### config.mk
export PLATFORM = ihp-sg13g2
export DESIGN_NAME = switch_port_tx_flat
export DESIGN_NICKNAME = d
export VERILOG_FILES = /design/src/rtl/switch_pkg.sv /design/src/rtl/switch_port_tx_if.sv /design/src/rtl/switch_port_tx_stats.sv /design/src/rtl/switch_port_tx.sv /design/src/flat_wrapper.sv
export SDC_FILE = /design/constraint.sdc
export NUM_CORES = 1
export LEC_CHECK = 0
export BUFFER_PORTS_ARGS = -buffer_cell sg13g2_buf_2
export CAP_MARGIN = 15
export CORE_UTILIZATION = 45
export CTS_CLUSTER_SIZE = 8
export DETAILED_ROUTE_END_ITERATION = 12
export PLACE_DENSITY = 0.81
export SLEW_MARGIN = 10
export SYNTH_ARGS = -nofsm -noshare
export SYNTH_HDL_FRONTEND = slang
export SYNTH_SLANG_ARGS = --single-unit
### constraint.sdc
create_clock -name clk -period 1.5 [get_ports clk]
set_input_delay 0.3 -clock clk [delete_from_list [all_inputs] [get_ports clk]]
set_output_delay 0.3 -clock clk [all_outputs]
set_load 0.05 [all_outputs]
### src/rtl/switch_pkg.sv
// Shared definitions for the per-port egress reader (switch_port_tx).
// Contents:
//   tx_state_e   - egress FSM states (IDLE, PTR, LATCH, STREAM, DRAIN)
//   PTR_LEN_LSB/MSB - position of the frame-length field inside a descriptor
//   DEFAULT_IFG  - default inter-frame gap in clock cycles
package switch_pkg;

  typedef enum logic [2:0] {
    ST_IDLE,
    ST_PTR,
    ST_LATCH,
    ST_STREAM,
    ST_DRAIN
  } tx_state_e;

  localparam int unsigned PTR_LEN_LSB = 0;
  localparam int unsigned PTR_LEN_MSB = 10;
  localparam int unsigned DEFAULT_IFG = 12;

endpackage

### src/rtl/switch_port_tx_if.sv
// Egress port bundle: pointer FIFO, data FIFO and MAC transmit signals.
//   ptr_fifo_empty / ptr_fifo_rd / ptr_fifo_dout[15:0]  descriptor FIFO
//   data_fifo_rd / data_fifo_dout[7:0]                  frame byte FIFO
//   tx_rdy / tx_sof / tx_dv / tx_dout[7:0]              MAC transmit side
// Modports: master = egress reader, slave = FIFOs + MAC.
interface switch_port_tx_if;

  logic        ptr_fifo_empty;
  logic        ptr_fifo_rd;
  logic [15:0] ptr_fifo_dout;
  logic        data_fifo_rd;
  logic [7:0]  data_fifo_dout;
  logic        tx_rdy;
  logic        tx_sof;
  logic        tx_dv;
  logic [7:0]  tx_dout;

  modport master (
    input  ptr_fifo_empty, ptr_fifo_dout, data_fifo_dout, tx_rdy,
    output ptr_fifo_rd, data_fifo_rd, tx_sof, tx_dv, tx_dout
  );

  modport slave (
    output ptr_fifo_empty, ptr_fifo_dout, data_fifo_dout, tx_rdy,
    input  ptr_fifo_rd, data_fifo_rd, tx_sof, tx_dv, tx_dout
  );

endinterface

### src/rtl/switch_port_tx_stats.sv
// Transmit statistics counters for one egress port (built only with TX_STATS_EN).
// Ports:
//   clk, rstn     clock, asynchronous active-low reset
//   sof           first byte of a frame is on the MAC interface this cycle
//   frame_len     length of the frame currently being transmitted
//   drop          a zero-length descriptor is being discarded this cycle
//   frame_cnt     frames transmitted (wraps)
//   byte_cnt      bytes transmitted (wraps)
//   drop_cnt      zero-length descriptors discarded (wraps)
module switch_port_tx_stats #(
  parameter int unsigned LEN_W = 11
) (
  input  logic             clk,
  input  logic             rstn,
  input  logic             sof,
  input  logic [LEN_W-1:0] frame_len,
  input  logic             drop,
  output logic [31:0]      frame_cnt,
  output logic [31:0]      byte_cnt,
  output logic [15:0]      drop_cnt
);

  logic [31:0] frame_cnt_q, frame_cnt_d;
  logic [31:0] byte_cnt_q,  byte_cnt_d;
  logic [15:0] drop_cnt_q,  drop_cnt_d;

  always_comb begin
    frame_cnt_d = frame_cnt_q;
    byte_cnt_d  = byte_cnt_q;
    drop_cnt_d  = drop_cnt_q;
    if (sof) begin
      frame_cnt_d = frame_cnt_q + 32'd1;
      byte_cnt_d  = byte_cnt_q + 32'(frame_len);
    end
    if (drop) begin
      drop_cnt_d = drop_cnt_q + 16'd1;
    end
  end

  always_ff @(posedge clk or negedge rstn) begin
    if (!rstn) begin
      frame_cnt_q <= '0;
      byte_cnt_q  <= '0;
      drop_cnt_q  <= '0;
    end else begin
      frame_cnt_q <= frame_cnt_d;
      byte_cnt_q  <= byte_cnt_d;
      drop_cnt_q  <= drop_cnt_d;
    end
  end

  assign frame_cnt = frame_cnt_q;
  assign byte_cnt  = byte_cnt_q;
  assign drop_cnt  = drop_cnt_q;

endmodule

### src/rtl/switch_port_tx.sv
// Per-port egress reader: pops frame descriptors from the pointer FIFO and
// replays each frame from the data FIFO as a contiguous sof/dv/dout byte
// stream toward the MAC, enforcing an inter-frame gap and discarding
// zero-length descriptors.
// Ports:
//   clk, rstn       interface clock, asynchronous active-low reset
//   port_if         FIFO + MAC bundle (master side)
//   tx_busy         high while a frame is in flight or the gap is running
//   tx_frame_cnt    frames transmitted        (TX_STATS_EN, else 0)
//   tx_byte_cnt     bytes transmitted         (TX_STATS_EN, else 0)
//   tx_drop_cnt     zero-length drops         (TX_STATS_EN, else 0)
// Build option: define TX_STATS_EN to include the statistics counters.
module switch_port_tx
  import switch_pkg::*;
#(
  parameter int unsigned IFG_CYCLES = DEFAULT_IFG,
  parameter int unsigned LEN_W      = PTR_LEN_MSB - PTR_LEN_LSB + 1
) (
  input  logic             clk,
  input  logic             rstn,
  switch_port_tx_if.master port_if,
  output logic             tx_busy,
  output logic [31:0]      tx_frame_cnt,
  output logic [31:0]      tx_byte_cnt,
  output logic [15:0]      tx_drop_cnt
);

  localparam int unsigned GAP_W = (IFG_CYCLES < 2) ? 1 : $clog2(IFG_CYCLES + 1);

  tx_state_e        state_q, state_d;
  logic [LEN_W-1:0] rem_q, rem_d;
  logic [LEN_W-1:0] len_q, len_d;
  logic [GAP_W-1:0] gap_q, gap_d;
  logic             ptr_rd_q, ptr_rd_d;
  logic             data_rd_q, data_rd_d;
  logic             rd_pipe_q, rd_pipe_d;
  logic             first_rd_q, first_rd_d;
  logic             first_pipe_q, first_pipe_d;
  logic             tx_sof_q, tx_sof_d;
  logic             tx_dv_q, tx_dv_d;
  logic [7:0]       tx_dout_q, tx_dout_d;
  logic [LEN_W-1:0] ptr_len;
  logic             drop_pulse;

  assign ptr_len = port_if.ptr_fifo_dout[PTR_LEN_LSB +: LEN_W];

  always_comb begin
    state_d    = state_q;
    rem_d      = rem_q;
    len_d      = len_q;
    gap_d      = gap_q;
    ptr_rd_d   = 1'b0;
    data_rd_d  = data_rd_q;
    first_rd_d = 1'b0;
    drop_pulse = 1'b0;

    case (state_q)
      ST_IDLE: begin
        if (gap_q != '0) begin
          gap_d = gap_q - GAP_W'(1);
        end else if (!port_if.ptr_fifo_empty && port_if.tx_rdy) begin
          ptr_rd_d = 1'b1;
          state_d  = ST_PTR;
        end
      end
      ST_PTR: begin
        state_d = ST_LATCH;
      end
      ST_LATCH: begin
        len_d = ptr_len;
        if (ptr_len == '0) begin
          drop_pulse = 1'b1;
          gap_d      = GAP_W'(IFG_CYCLES);
          state_d    = ST_IDLE;
        end else begin
          rem_d      = ptr_len;
          data_rd_d  = 1'b1;
          first_rd_d = 1'b1;
          state_d    = ST_STREAM;
        end
      end
      ST_STREAM: begin
        if (rem_q == LEN_W'(1)) begin
          data_rd_d = 1'b0;
          state_d   = ST_DRAIN;
        end else begin
          rem_d = rem_q - LEN_W'(1);
        end
      end
      ST_DRAIN: begin
        // The last byte sits in the output stage next cycle; loading the gap
        // here lets it count down starting on that last tx_dv cycle, so the
        // next pop lands exactly IFG_CYCLES+1 cycles after it.
        gap_d   = GAP_W'(IFG_CYCLES);
        state_d = ST_IDLE;
      end
      default: begin
        state_d = ST_IDLE;
      end
    endcase

    // Two-stage output pipeline: pop -> FIFO data valid -> registered tx.
    rd_pipe_d    = data_rd_q;
    first_pipe_d = first_rd_q;
    tx_dv_d      = rd_pipe_q;
    tx_sof_d     = first_pipe_q;
    tx_dout_d    = rd_pipe_q ? port_if.data_fifo_dout : '0;
  end

  always_ff @(posedge clk or negedge rstn) begin
    if (!rstn) begin
      state_q      <= ST_IDLE;
      rem_q        <= '0;
      len_q        <= '0;
      gap_q        <= '0;
      ptr_rd_q     <= 1'b0;
      data_rd_q    <= 1'b0;
      rd_pipe_q    <= 1'b0;
      first_rd_q   <= 1'b0;
      first_pipe_q <= 1'b0;
      tx_sof_q     <= 1'b0;
      tx_dv_q      <= 1'b0;
      tx_dout_q    <= '0;
    end else begin
      state_q      <= state_d;
      rem_q        <= rem_d;
      len_q        <= len_d;
      gap_q        <= gap_d;
      ptr_rd_q     <= ptr_rd_d;
      data_rd_q    <= data_rd_d;
      rd_pipe_q    <= rd_pipe_d;
      first_rd_q   <= first_rd_d;
      first_pipe_q <= first_pipe_d;
      tx_sof_q     <= tx_sof_d;
      tx_dv_q      <= tx_dv_d;
      tx_dout_q    <= tx_dout_d;
    end
  end

  assign port_if.ptr_fifo_rd  = ptr_rd_q;
  assign port_if.data_fifo_rd = data_rd_q;
  assign port_if.tx_sof       = tx_sof_q;
  assign port_if.tx_dv        = tx_dv_q;
  assign port_if.tx_dout      = tx_dout_q;
  assign tx_busy              = (state_q != ST_IDLE) || (gap_q != '0);

  // Reserved descriptor bits are deliberately ignored.
  logic rsvd_unused;

`ifdef TX_STATS_EN
  switch_port_tx_stats #(
    .LEN_W (LEN_W)
  ) u_stats (
    .clk       (clk),
    .rstn      (rstn),
    .sof       (tx_sof_q),
    .frame_len (len_q),
    .drop      (drop_pulse),
    .frame_cnt (tx_frame_cnt),
    .byte_cnt  (tx_byte_cnt),
    .drop_cnt  (tx_drop_cnt)
  );
  assign rsvd_unused = ^port_if.ptr_fifo_dout[15:LEN_W];
`else
  assign tx_frame_cnt = '0;
  assign tx_byte_cnt  = '0;
  assign tx_drop_cnt  = '0;
  assign rsvd_unused  = ^{port_if.ptr_fifo_dout[15:LEN_W], drop_pulse, len_q};
`endif

endmodule
### src/flat_wrapper.sv
// flat-port wrapper written by rule: the top's interface ports become plain ports
module switch_port_tx_flat import switch_pkg::*;
#(
  parameter int unsigned IFG_CYCLES = DEFAULT_IFG,
  parameter int unsigned LEN_W      = PTR_LEN_MSB - PTR_LEN_LSB + 1
)
  (clk, rstn, tx_busy, tx_frame_cnt, tx_byte_cnt, tx_drop_cnt, port_if_ptr_fifo_empty, port_if_ptr_fifo_dout, port_if_data_fifo_dout, port_if_tx_rdy, port_if_ptr_fifo_rd, port_if_data_fifo_rd, port_if_tx_sof, port_if_tx_dv, port_if_tx_dout);
  switch_port_tx_if port_if_i ();
  input  logic clk;
  input  logic rstn;
  output logic tx_busy;
  output logic [31:0] tx_frame_cnt;
  output logic [31:0] tx_byte_cnt;
  output logic [15:0] tx_drop_cnt;
  input wire logic [$bits(port_if_i.ptr_fifo_empty)-1:0] port_if_ptr_fifo_empty;
  input wire logic [$bits(port_if_i.ptr_fifo_dout)-1:0] port_if_ptr_fifo_dout;
  input wire logic [$bits(port_if_i.data_fifo_dout)-1:0] port_if_data_fifo_dout;
  input wire logic [$bits(port_if_i.tx_rdy)-1:0] port_if_tx_rdy;
  output wire logic [$bits(port_if_i.ptr_fifo_rd)-1:0] port_if_ptr_fifo_rd;
  output wire logic [$bits(port_if_i.data_fifo_rd)-1:0] port_if_data_fifo_rd;
  output wire logic [$bits(port_if_i.tx_sof)-1:0] port_if_tx_sof;
  output wire logic [$bits(port_if_i.tx_dv)-1:0] port_if_tx_dv;
  output wire logic [$bits(port_if_i.tx_dout)-1:0] port_if_tx_dout;
  assign port_if_i.ptr_fifo_empty = port_if_ptr_fifo_empty;
  assign port_if_i.ptr_fifo_dout = port_if_ptr_fifo_dout;
  assign port_if_i.data_fifo_dout = port_if_data_fifo_dout;
  assign port_if_i.tx_rdy = port_if_tx_rdy;
  assign port_if_ptr_fifo_rd = port_if_i.ptr_fifo_rd;
  assign port_if_data_fifo_rd = port_if_i.data_fifo_rd;
  assign port_if_tx_sof = port_if_i.tx_sof;
  assign port_if_tx_dv = port_if_i.tx_dv;
  assign port_if_tx_dout = port_if_i.tx_dout;
  switch_port_tx #(.IFG_CYCLES(IFG_CYCLES), .LEN_W(LEN_W)) u_core (.clk(clk), .rstn(rstn), .port_if(port_if_i), .tx_busy(tx_busy), .tx_frame_cnt(tx_frame_cnt), .tx_byte_cnt(tx_byte_cnt), .tx_drop_cnt(tx_drop_cnt));
endmodule
==> metrics.cfg, run 1 <==
[sta]
rsz0062_at_grt = no
relSlewSlack_pct = 85.30
fin_crit_ns = 1.297
finalSetupViolCount = 0
timing.hold.ws_ns = 0.1955
skew_ns = 0.003019
drv_fanout = 0
fin_crit_sh_pct = 86.48
finalWorstSetupSlack_ns = 0.2028
worst_pin_slew_ns = 0.3686
clock.fmax_mhz = 770.9
drv_slew = 0
finalHoldViolations = 0
setup_tns_ns = 0

[power]
fin_total_pwr_mw = 3.009
power-per-cell-area_mw_per_mm2 = 791.6
p_leak_nw = 214.5
irDropWorstVdd_mv = 3.221

[min_path]
hold_end = u_core.first_pipe_q$_DFF_PN0_
min_from = u_core.first_pipe_d$_DFF_PN0_
min_path_type = flip-flop to flip-flop
hold_depth = 0

[job]
drv_cap = 0

[routing]
first_pass_iters = 4
via_per_inst = 4.587
wl_metal2_um = 3288
metal3_length_um = 3138
route.metal4.wl_um = 71
dr_total_vias = 1321
wire_per_inst_um = 22.56
drtIter0Drc = 67
wl_um = 6498
drc = 0
ant_nets = 0

[worst_setup_path]
worst_setup_path_end_kind = flip-flop
critPathMaxFanout = 7
slowest_stage = nor4_2
regToRegStartpoint = u_core.state_q[0]$_DFFE_PN0P_
worst_r2r_path_depth = 5
reg2reg_slack_ns = 0.20
crit_chain = nand3b_1 -> nor4_2 -> and2_1 -> nor2_2 -> a221oi_1
cp-start-kind = flip-flop
crit_required_ns = 1.58
critPathBufInv = 0
reg2reg_to = u_core.rem_q[10]$_DFFE_PN0P_
crit_cells = 5
arrival_ns = 1.38
max_stage_delay_ns = 0.30
crit_type = flip-flop to flip-flop
crit_family = simple AND/OR/NAND/NOR gates

[cts]
clk_latency_ns = 0.22
cts_buffers = 9
cts-root-buf = buf_4
cts_tree = built
clockBufferDepth = 2
holdBufCountCts = 0
path_clk_slew_ns = 0.04
cts_resized = 0
cts_setup_buffers = 0
htree_levels = 3
cts.sinks = 33

[floorplanning]
start_util_pct = 46.33
fp.coreArea_mm2 = 0.007025
io-pin-count = 121
tap_cells = 0
rows = 22
die_w_um = 120.1
die_y_um = 120.1
dieArea_mm2 = 0.01441

[synth]
yosysWarnings = 1
synth-seq-cells = 33
yosys.area.top_type = dfrbpq_1
yosysUniqueCellTypes = 30
synth_seq_area_share_pct = 49.67
synth_area_per_cell_um2 = 14.28
netlist_instances = 228
synthesis.area_mm2 = 0.003255
synth_top_area_share_pct = 49.67
ys_top_cells_by_area = dfrbpq_1 (50%), buf_1 (18%), o21ai_1 (3.6%)

[final_layout]
antenna-diode-count = 0
drive_gt1_share_pct = 18.06
finish.net_count = 311
postLayoutCoreUtil_pct = 54.11
fin_area_mm2 = 0.003801
final_common_cell = tielo
most-common-layout-cells = tielo (80), buf_2 (37), dfrbpq_1 (33), inv_1 (21), o21ai_1 (13)
finalNonFillerCells = 288
area_growth_pct = 16.78

[global_routing]
grt_start_max_net_pins = 9
grt_util_all_layers_pct = 6.177
antenna_found_initial = 0
grt_pass1_vias = 1410
grt_pass1_wl_um = 9482
grt-ovfl-total = 0

[placement]
place.gp.congestion = 0.5659
placed_cell_area_mm2 = 0.003632
dp_hpwl_um = 5423
portBuffers = 35
place_inst = 272
dp_slack_ns = 0.1414

[status]
status = completed

-- Yosys cell counts --
cell type / count
buf_1: 80
dfrbpq_1: 33
inv_1: 14
o21ai_1: 13
nor2_1: 12
and2_1: 11
nand2_1: 11
nor3_1: 10
a21oi_1: 8
nand3_1: 5
a21o_1: 4
a221oi_1: 4
a22oi_1: 2
nand2b_1: 2
nor4_1: 2
or3_1: 2
or4_1: 2
buf_2: 1
buf_4: 1
inv_2: 1
mux2_1: 1
nand2_2: 1
nand3b_1: 1
nor2_2: 1
nor2b_1: 1
nor3_2: 1
nor4_2: 1
or2_2: 1
tielo: 1
xnor2_1: 1
-- cell families (layout without fill, tap and decap cells) --
logic type | Yosys count | after routing | share of synthesized area (%)
xor+xnor | 1 | 1 | 0.4459
compound gates | 31 | 31 | 9.864
simple gates | 64 | 64 | 18.12
buf+inv | 97 | 78 | 21.13
flops | 33 | 33 | 49.67
mux | 1 | 1 | 0.5574
other cells | 1 | 80 | 0.2230
-- power by group --
group	internal, mW	switching [mW]
clock network	0.233	0.215
registers	1.54	0.125
logic	0.286	0.612
total	2.06	0.952
-- sequential cells by signal, indices dropped and copies added (netlist names), 3 cells and up --
register and count:
u_core.state_q 3, u_core.rem_q 11, u_core.port_if.tx_dout 8, u_core.gap_q 4
-- how the worst max path moves through the flow --
stage,end,startpoint
after CTS,u_core.rem_q[10]$_DFFE_PN0P_,u_core.state_q[0]$_DFFE_PN0P_
after global routing,u_core.rem_q[10]$_DFFE_PN0P_,u_core.state_q[0]$_DFFE_PN0P_
final,u_core.rem_q[10]$_DFFE_PN0P_,u_core.state_q[0]$_DFFE_PN0P_
after global placement,u_core.rem_q[1]$_DFFE_PN0P_,port_if_ptr_fifo_dout[9]
after detailed placement,u_core.gap_q[0]$_DFFE_PN0P_,port_if_ptr_fifo_dout[9]
after floorplan,u_core.state_q[0]$_DFFE_PN0P_,u_core.state_q[0]$_DFFE_PN0P_
-- metal layers --
metal	GRT usage [%]	part of all wire, %	vias up
Metal4	0	1.1	0
Metal5	0	0	-
Metal1	-	-	732
Metal3	10.75	48	18
Metal2	14.34	51	571
-- final cells by class --
type | count | area [um^2]
Multi-Input combinational cell | 97 | 943.5
Clock buffer | 9 | 130.6
Sequential cell | 33 | 1617
Tie cell | 80 | 580.6
Timing Repair Buffer | 47 | 408.2
Fill cell | 420 | 3224
Clock inverter | 7 | 38.10
Inverter | 15 | 83.46
Power figures use the tool's default switching activity.
==> run 2: changes to the inputs <==
Settings changed: SYNTH_HIERARCHICAL set to 1.
==> run 2 against run 1 <==
Net effect:
- hold slack barely moved
- power grew 13%
- critical path depth down 1
- combinational power increased by 22%
- fmax is 4.3% lower
- clock skew grew 0.00079 ns
- clock-buffer cell count unchanged
- critical endpoint is now tx_busy
- largest power group unchanged
==> metrics.cfg, run 2 <==
[status]
status = completed

[power]
power-per-cell-area_mw_per_mm2 = 892.5  ; +13%
p_leak_nw = 214.2  ; -0.14%
fin_total_pwr_mw = 3.409  ; +13%
irDropWorstVdd_mv = 6.602  ; +110%

[routing]
dr_total_vias = 1362  ; +3.1%
first_pass_iters = 5  ; +1
wl_um = 6723  ; +3.5%
via_per_inst = 4.847  ; +5.7%
drtIter0Drc = 111  ; +66%
wire_per_inst_um = 23.93  ; +6.0%
drc = 0  ; unchanged
ant_nets = 0  ; unchanged

[global_routing]
grt_start_max_net_pins = 9  ; unchanged
grt_pass1_vias = 1472  ; +4.4%
antenna_found_initial = 0  ; unchanged
grt-ovfl-total = 0  ; unchanged
grt_pass1_wl_um = 9828  ; +3.6%
grt_util_all_layers_pct = 6.327  ; +0.15 points

[cts]
cts_setup_buffers = 0  ; unchanged
cts_buffers = 9  ; unchanged
cts_tree = built
cts_resized = 0  ; unchanged
htree_levels = 3  ; unchanged
cts.sinks = 33  ; unchanged
path_clk_slew_ns = 0.04  ; about the same
clk_latency_ns = 0.22  ; about the same
cts-root-buf = buf_4
holdBufCountCts = 0  ; unchanged
clockBufferDepth = 2  ; unchanged

[job]
drv_cap = 0  ; unchanged

[synth]
yosys.area.top_type = dfrbpq_1
ys_top_cells_by_area = dfrbpq_1 (49%), buf_1 (18%), a21oi_1 (2.8%)
synth.most_common_cell = buf_1
synthesis.area_mm2 = 0.003282  ; +0.84%
synth_ff_type = dfrbpq_1
yosysUniqueCellTypes = 26  ; -13%
yosysWarnings = 4  ; +3
netlist_instances = 223  ; -2.2%
synth-seq-cells = 33  ; unchanged
synth_seq_area_share_pct = 49.26  ; -0.41 points
synth.top_cells.by_count = buf_1 (82), dfrbpq_1 (33), a21oi_1 (10), nor2_1 (10), o21ai_1 (10)
synth_top_area_share_pct = 49.26  ; -0.41 points
synth_area_per_cell_um2 = 14.72  ; +3.1%

[worst_setup_path]
reg2reg_to = u_core/rem_q[8]$_DFFE_PN0P_
critPathMaxFanout = 7  ; unchanged
crit_family = simple AND/OR/NAND/NOR gates
cp-start-kind = flip-flop
reg2reg_slack_ns = 0.24  ; +0.04 ns
crit_required_ns = 1.20  ; -0.38 ns
slowest_stage = dfrbpq_1
regToRegStartpoint = u_core/state_q[0]$_DFFE_PN0P_
crit_type = flip-flop to primary output
critPathBufInv = 1  ; +1
worst_setup_path_end_kind = primary output
max_stage_delay_ns = 0.23  ; -0.07 ns
worst_r2r_path_depth = 5  ; unchanged
arrival_ns = 1.06  ; -0.32 ns
crit_chain = nor2_1 -> nand3_1 -> or2_1 -> buf_2

[sta]
worst_pin_slew_ns = 0.2928  ; -0.07575 ns
fin_crit_sh_pct = 90.36  ; +3.9 points
drv_slew = 0  ; unchanged
drv_fanout = 0  ; unchanged
clock.fmax_mhz = 737.8  ; -4.3%
timing.hold.ws_ns = 0.1950  ; -0.0004920 ns
skew_ns = 0.003804  ; +0.0007851 ns
rsz0062_at_grt = no
relSlewSlack_pct = 88.32  ; +3.0 points
finalHoldViolations = 0  ; unchanged
setup_tns_ns = 0  ; unchanged
finalSetupViolCount = 0  ; unchanged
fin_crit_ns = 1.355  ; +0.05821 ns

[final_layout]
finish.net_count = 304  ; -2.3%
area_growth_pct = 16.36
most-common-layout-cells = tielo (80), buf_2 (35), dfrbpq_1 (33), inv_1 (16)
largest_reg_flops = 11  ; unchanged
largest_register = u_core/rem_q
final_common_cell = tielo
antenna-diode-count = 0  ; unchanged
fillers = 418  ; -0.48%
drive_gt1_share_pct = 18.15  ; +0.094 points

[floorplanning]
rows = 22  ; unchanged
start_util_pct = 46.46  ; +0.12 points
io-pin-count = 121  ; unchanged
die_y_um = 120.4  ; +0.30%
dieArea_mm2 = 0.01450  ; +0.59%
fp.coreArea_mm2 = 0.007065  ; +0.57%
tap_cells = 0  ; unchanged
die_w_um = 120.4  ; +0.30%

[placement]
dp_hpwl_um = 5566  ; +2.6%
portBuffers = 35  ; unchanged
place.gp.congestion = 0.5503  ; -2.8%

[min_path]
min_path_type = flip-flop to flip-flop
min_from = u_core/first_pipe_d$_DFF_PN0_
hold_end = u_core/first_pipe_q$_DFF_PN0_
hold_depth = 0  ; unchanged

[run 2: cell types whose count changed in the layout (fill, tap and decap cells not counted), sizes merged, moves of 2 or more]
cell / previous run / this run
or2: 1 / 3
o21ai: 13 / 10
nor4: 3 / 7
inv: 22 / 17
nor2: 13 / 10
and2: 11 / 9
nand4: 0 / 2
nand2: 12 / 7
and3: 0 / 3
nor3: 11 / 8
a21oi: 8 / 11
buf: 56 / 54
[run 2: worst max-delay path by stage]
stage | startpoint | end | cells after the start
finish | u_core/state_q[1]$_DFFE_PN0P_ | tx_busy | 4
global route | u_core/state_q[1]$_DFFE_PN0P_ | tx_busy | 4
CTS | u_core/state_q[1]$_DFFE_PN0P_ | tx_busy | 4
detailed placement | port_if_ptr_fifo_dout[5] | u_core/rem_q[10]$_DFFE_PN0P_ | 7
global placement | port_if_ptr_fifo_dout[5] | u_core/rem_q[7]$_DFFE_PN0P_ | 7
floorplan | port_if_ptr_fifo_dout[1] | u_core/rem_q[7]$_DFFE_PN0P_ | 6
[run 2: area by class of cell]
type                       instances  area, um^2  area share, %
clock inverter                     7       38.10         0.9976
inverter                          10       59.88          1.568
clock buffer                       9       130.6          3.420
sequential                        33        1617          42.33
tie                               80       580.6          15.20
multi-input combinational         97        1003          26.27
timing repair buffer              45       390.1          10.21
[run 2: logic make-up after synthesis]
logic type             count (synthesis)  share of synthesized area (%)
buffers and inverters                 92                          19.96
and+or+nand+nor                       63                          19.46
DFF                                   33                          49.26
other                                  1                         0.2211
AOI/OAI and AO/OA                     34                          11.11
[run 2: layer usage]
metal,GRT usage (%),wire (um),share of wire (%),up-vias
Metal1,-,-,-,731
Metal4,0.1980,79,1.2,0
Metal3,10.56,3066,46,20
Metal5,0,0,0,-
Metal2,15.08,3577,53,611
[run 2: through the flow]
step	area (um^2)	cells	utilization, %	worst slack (ns)
finish	3819	281	54.06	0.1446
global route	3819	281	54.06	0.05108
CTS	3819	281	54.06	0.1364
detailed placement	3651	265	51.67	0.1188
global placement	3651	265	51.67	0.1516
floorplan	3856	302	-	0.3344
[run 2: power by group]
part           internal [mW]  switching [mW]
Sequential              1.68           0.182
Clock                  0.233           0.215
Combinational          0.325           0.770
==> run 3: changes to the inputs <==
Settings changed: ABC_AREA set to 1, CORE_ASPECT_RATIO set to 1.75, CORE_UTILIZATION 45 to 47, PLACE_DENSITY 0.81 to 0.82.
==> run 3 against run 2 <==
Net effect:
- clock skew increased by 0.0040 ns
- via count up 14%
- sequential power is 8% lower
- fmax increased by 3.4%
- combinational power up 12%
- setup slack better by 0.044 ns
- core utilization is 1.2 points higher
- critical endpoint unchanged
==> metrics.cfg, run 3 <==
[routing]
dr_total_vias = 1554  ; +14%
via_per_inst = 4.504  ; -7.1%
route.metal4.wl_um = 215  ; +170%
wl_um = 7157  ; +6.5%
wl_metal2_um = 4129  ; +15%
ant_nets = 0  ; unchanged
wire_per_inst_um = 20.74  ; -13%
metal3_length_um = 2811  ; -8.3%
first_pass_iters = 4  ; -1
drtIter0Drc = 97  ; -13%
drc = 0  ; unchanged

[synth]
synth_seq_area_share_pct = 44.11  ; -5.1 points
yosys.area.top_type = dfrbpq_1
synth.most_common_cell = buf_1
synthesis.area_mm2 = 0.003665  ; +12%
synth-seq-cells = 33  ; unchanged
yosysUniqueCellTypes = 26  ; unchanged
ys_top_cells_by_area = dfrbpq_1 (44%), buf_1 (16%), nand2_1 (9.3%)
yosysWarnings = 4  ; unchanged
synth-compound-area-share_pct = 6.535  ; -4.6 points
yosys.area_share.simple_pct = 25.45  ; +6.0 points
synth_area_per_cell_um2 = 12.77  ; -13%
synth.top_cells.by_count = buf_1 (80), nand2_1 (47), dfrbpq_1 (33), nor2_1 (27), inv_1 (25)
synth_comb_area_leader = simple AND/OR/NAND/NOR gates
synth_ff_type = dfrbpq_1
synthXorXnorAreaFrac_pct = 0.7921  ; +0.79 points
synth_top_area_share_pct = 44.11  ; -5.1 points
muxShareOfSynthArea_pct = 0  ; unchanged
netlist_instances = 287  ; +29%

[global_routing]
grt_pass1_vias = 1557  ; +5.8%
grt_pass1_wl_um = 10820  ; +10%
grt_start_max_net_pins = 9  ; unchanged
grt-ovfl-total = 0  ; unchanged
antenna_found_initial = 0  ; unchanged
grt_util_all_layers_pct = 6.596  ; +0.27 points

[worst_setup_path]
reg2reg_slack_ns = 0.30  ; +0.06 ns
crit_type = flip-flop to primary output
crit_required_ns = 1.20  ; about the same
worst_setup_path_end_kind = primary output
arrival_ns = 1.01  ; -0.05 ns
critPathMaxFanout = 4  ; -3
cp-start-kind = flip-flop

[final_layout]
area_growth_pct = 13.17
largest_reg_flops = 11  ; unchanged
final_common_cell = tielo
most-common-layout-cells = tielo (80), nand2_1 (47), buf_2 (37), dfrbpq_1 (33), inv_1 (32)
antenna-diode-count = 0  ; unchanged
drive_gt1_share_pct = 19.42  ; +1.3 points
finalNonFillerCells = 345  ; +23%
postLayoutCoreUtil_pct = 55.22  ; +1.2 points
fin_area_mm2 = 0.004148  ; +8.6%
largest_register = u_core/rem_q
finish.net_count = 368  ; +21%

[cts]
cts_resized = 0  ; unchanged
htree_levels = 3  ; unchanged
cts-root-buf = buf_4
holdBufCountCts = 0  ; unchanged
cts_buffers = 9  ; unchanged
clk_latency_ns = 0.22  ; about the same
cts.sinks = 33  ; unchanged
path_clk_slew_ns = 0.04  ; about the same
cts_setup_buffers = 0  ; unchanged
clockBufferDepth = 2  ; unchanged
cts_tree = built

[placement]
place_inst = 329  ; +24%
place.gp.congestion = 0.5788  ; +5.2%
dp_slack_ns = 0.1636  ; +0.04484 ns
placed_cell_area_mm2 = 0.003979  ; +9.0%
dp_hpwl_um = 6038  ; +8.5%
portBuffers = 35  ; unchanged

[power]
combPwrFrac_pct = 36.3  ; +4.2 points
net-switching-power_mw = 1.198  ; +2.7%
fin_total_pwr_mw = 3.393  ; -0.46%
p_sw_share_pct = 35.32  ; +1.1 points
internal-power_mw = 2.194  ; -2.1%
clkPwrFrac_pct = 13.1  ; about the same
irDropWorstVdd_mv = 5.125  ; -22%
seq_power_share_pct = 50.6  ; -4.1 points
p_leak_nw = 226.6  ; +5.8%
power-per-cell-area_mw_per_mm2 = 818.1  ; -8.3%

[sta]
fin_crit_ns = 1.311  ; -0.04420 ns
clock.fmax_mhz = 762.7  ; +3.4%
finalHoldViolations = 0  ; unchanged
drv_fanout = 0  ; unchanged
finalWorstSetupSlack_ns = 0.1888  ; +0.04420 ns
rsz0062_at_grt = no
drv_slew = 0  ; unchanged
setup_tns_ns = 0  ; unchanged
timing.hold.ws_ns = 0.1984  ; +0.003449 ns
fin_crit_sh_pct = 87.41  ; -2.9 points
relSlewSlack_pct = 86.37  ; -1.9 points
finalSetupViolCount = 0  ; unchanged
worst_pin_slew_ns = 0.3417  ; +0.04884 ns
skew_ns = 0.007774  ; +0.003970 ns

[status]
status = completed

[floorplanning]
dieArea_mm2 = 0.01545  ; +6.6%
start_util_pct = 48.79  ; +2.3 points
fp.coreArea_mm2 = 0.007512  ; +6.3%
die_w_um = 101.8  ; -15%
die_y_um = 151.8  ; +26%
io-pin-count = 121  ; unchanged
tap_cells = 0  ; unchanged
rows = 30  ; +36%

[job]
drv_cap = 0  ; unchanged

[min_path]
min_path_type = flip-flop to flip-flop

## run 3: cell types whose count changed after synthesis, moves of 4 or more
cell      change
nand2_1      +41
nor2_1       +17
inv_1        +16
nand2_2      +10
and2_1        -9
nor3_1        -6
a221oi_1      -5
a21o_1        -4
nand2b_1      +4
nor2_2        +4
## run 3: area by class of cell
type / instances / area, um^2
timing repair buffer: 48 / 415.5
clock inverter: 7 / 38.10
tie: 80 / 580.6
clock buffer: 9 / 130.6
fill: 442 / 3364
sequential: 33 / 1617
multi-input combinational: 140 / 1201
inverter: 28 / 165.1
## run 3: worst paths after layout
check                      cells after the start                              end                          start
min reg2reg                                    0    u_core/first_pipe_q$_DFF_PN0_  u_core/first_pipe_d$_DFF_PN0_
max                                            7                          tx_busy    u_core/gap_q[0]$_DFFE_PN0P_
min                                            0    u_core/first_pipe_q$_DFF_PN0_  u_core/first_pipe_d$_DFF_PN0_
max in group asynchronous                      3  u_core/port_if.tx_sof$_DFF_PN0_                           rstn
max reg2reg                                    8      u_core/rem_q[8]$_DFFE_PN0P_  u_core/state_q[2]$_DFFE_PN0P_
min in group asynchronous                      1      u_core/rem_q[4]$_DFFE_PN0P_                           rstn
## run 3: power groups by stage
| stage | Combinational, mW | Clock [mW] | Sequential (mW) |
|---|---|---|---|
| 2_1_floorplan | 1.10 | 0 | 1.73 |
| 5_1_grt | 1.37 | 0.498 | 1.74 |
| 6_report | 1.23 | 0.444 | 1.72 |
| 4_1_cts | 1.22 | 0.458 | 1.72 |
| 3_3_place_gp | 1.18 | 0 | 1.72 |
| 3_5_place_dp | 1.21 | 0 | 1.73 |
## run 3: per-layer routing
metal	up-vias	share of wire, %	track usage [%]
Metal1	854	-	-
Metal2	663	58	19.62
Metal3	37	39	8.222
Metal4	0	3.0	0.1564
Metal5	-	0	0
## run 3: logic make-up (layout without fill, tap and decap cells)
logic type      Yosys count  count (layout)
flops                    33              33
xor+xnor                  2               2
buf+inv                 113              92
compound gates           26              26
other cells               1              80
simple gates            112             112
## run 3: worst max-delay path: stages (launching register included)
cell,delay (ns)
dfrbpq_1,0.19
nor2_1,0.11
inv_1,0.07
nor2_2,0.08
nand2_1,0.06
nor2_1,0.10
inv_1,0.05
buf_2,0.13
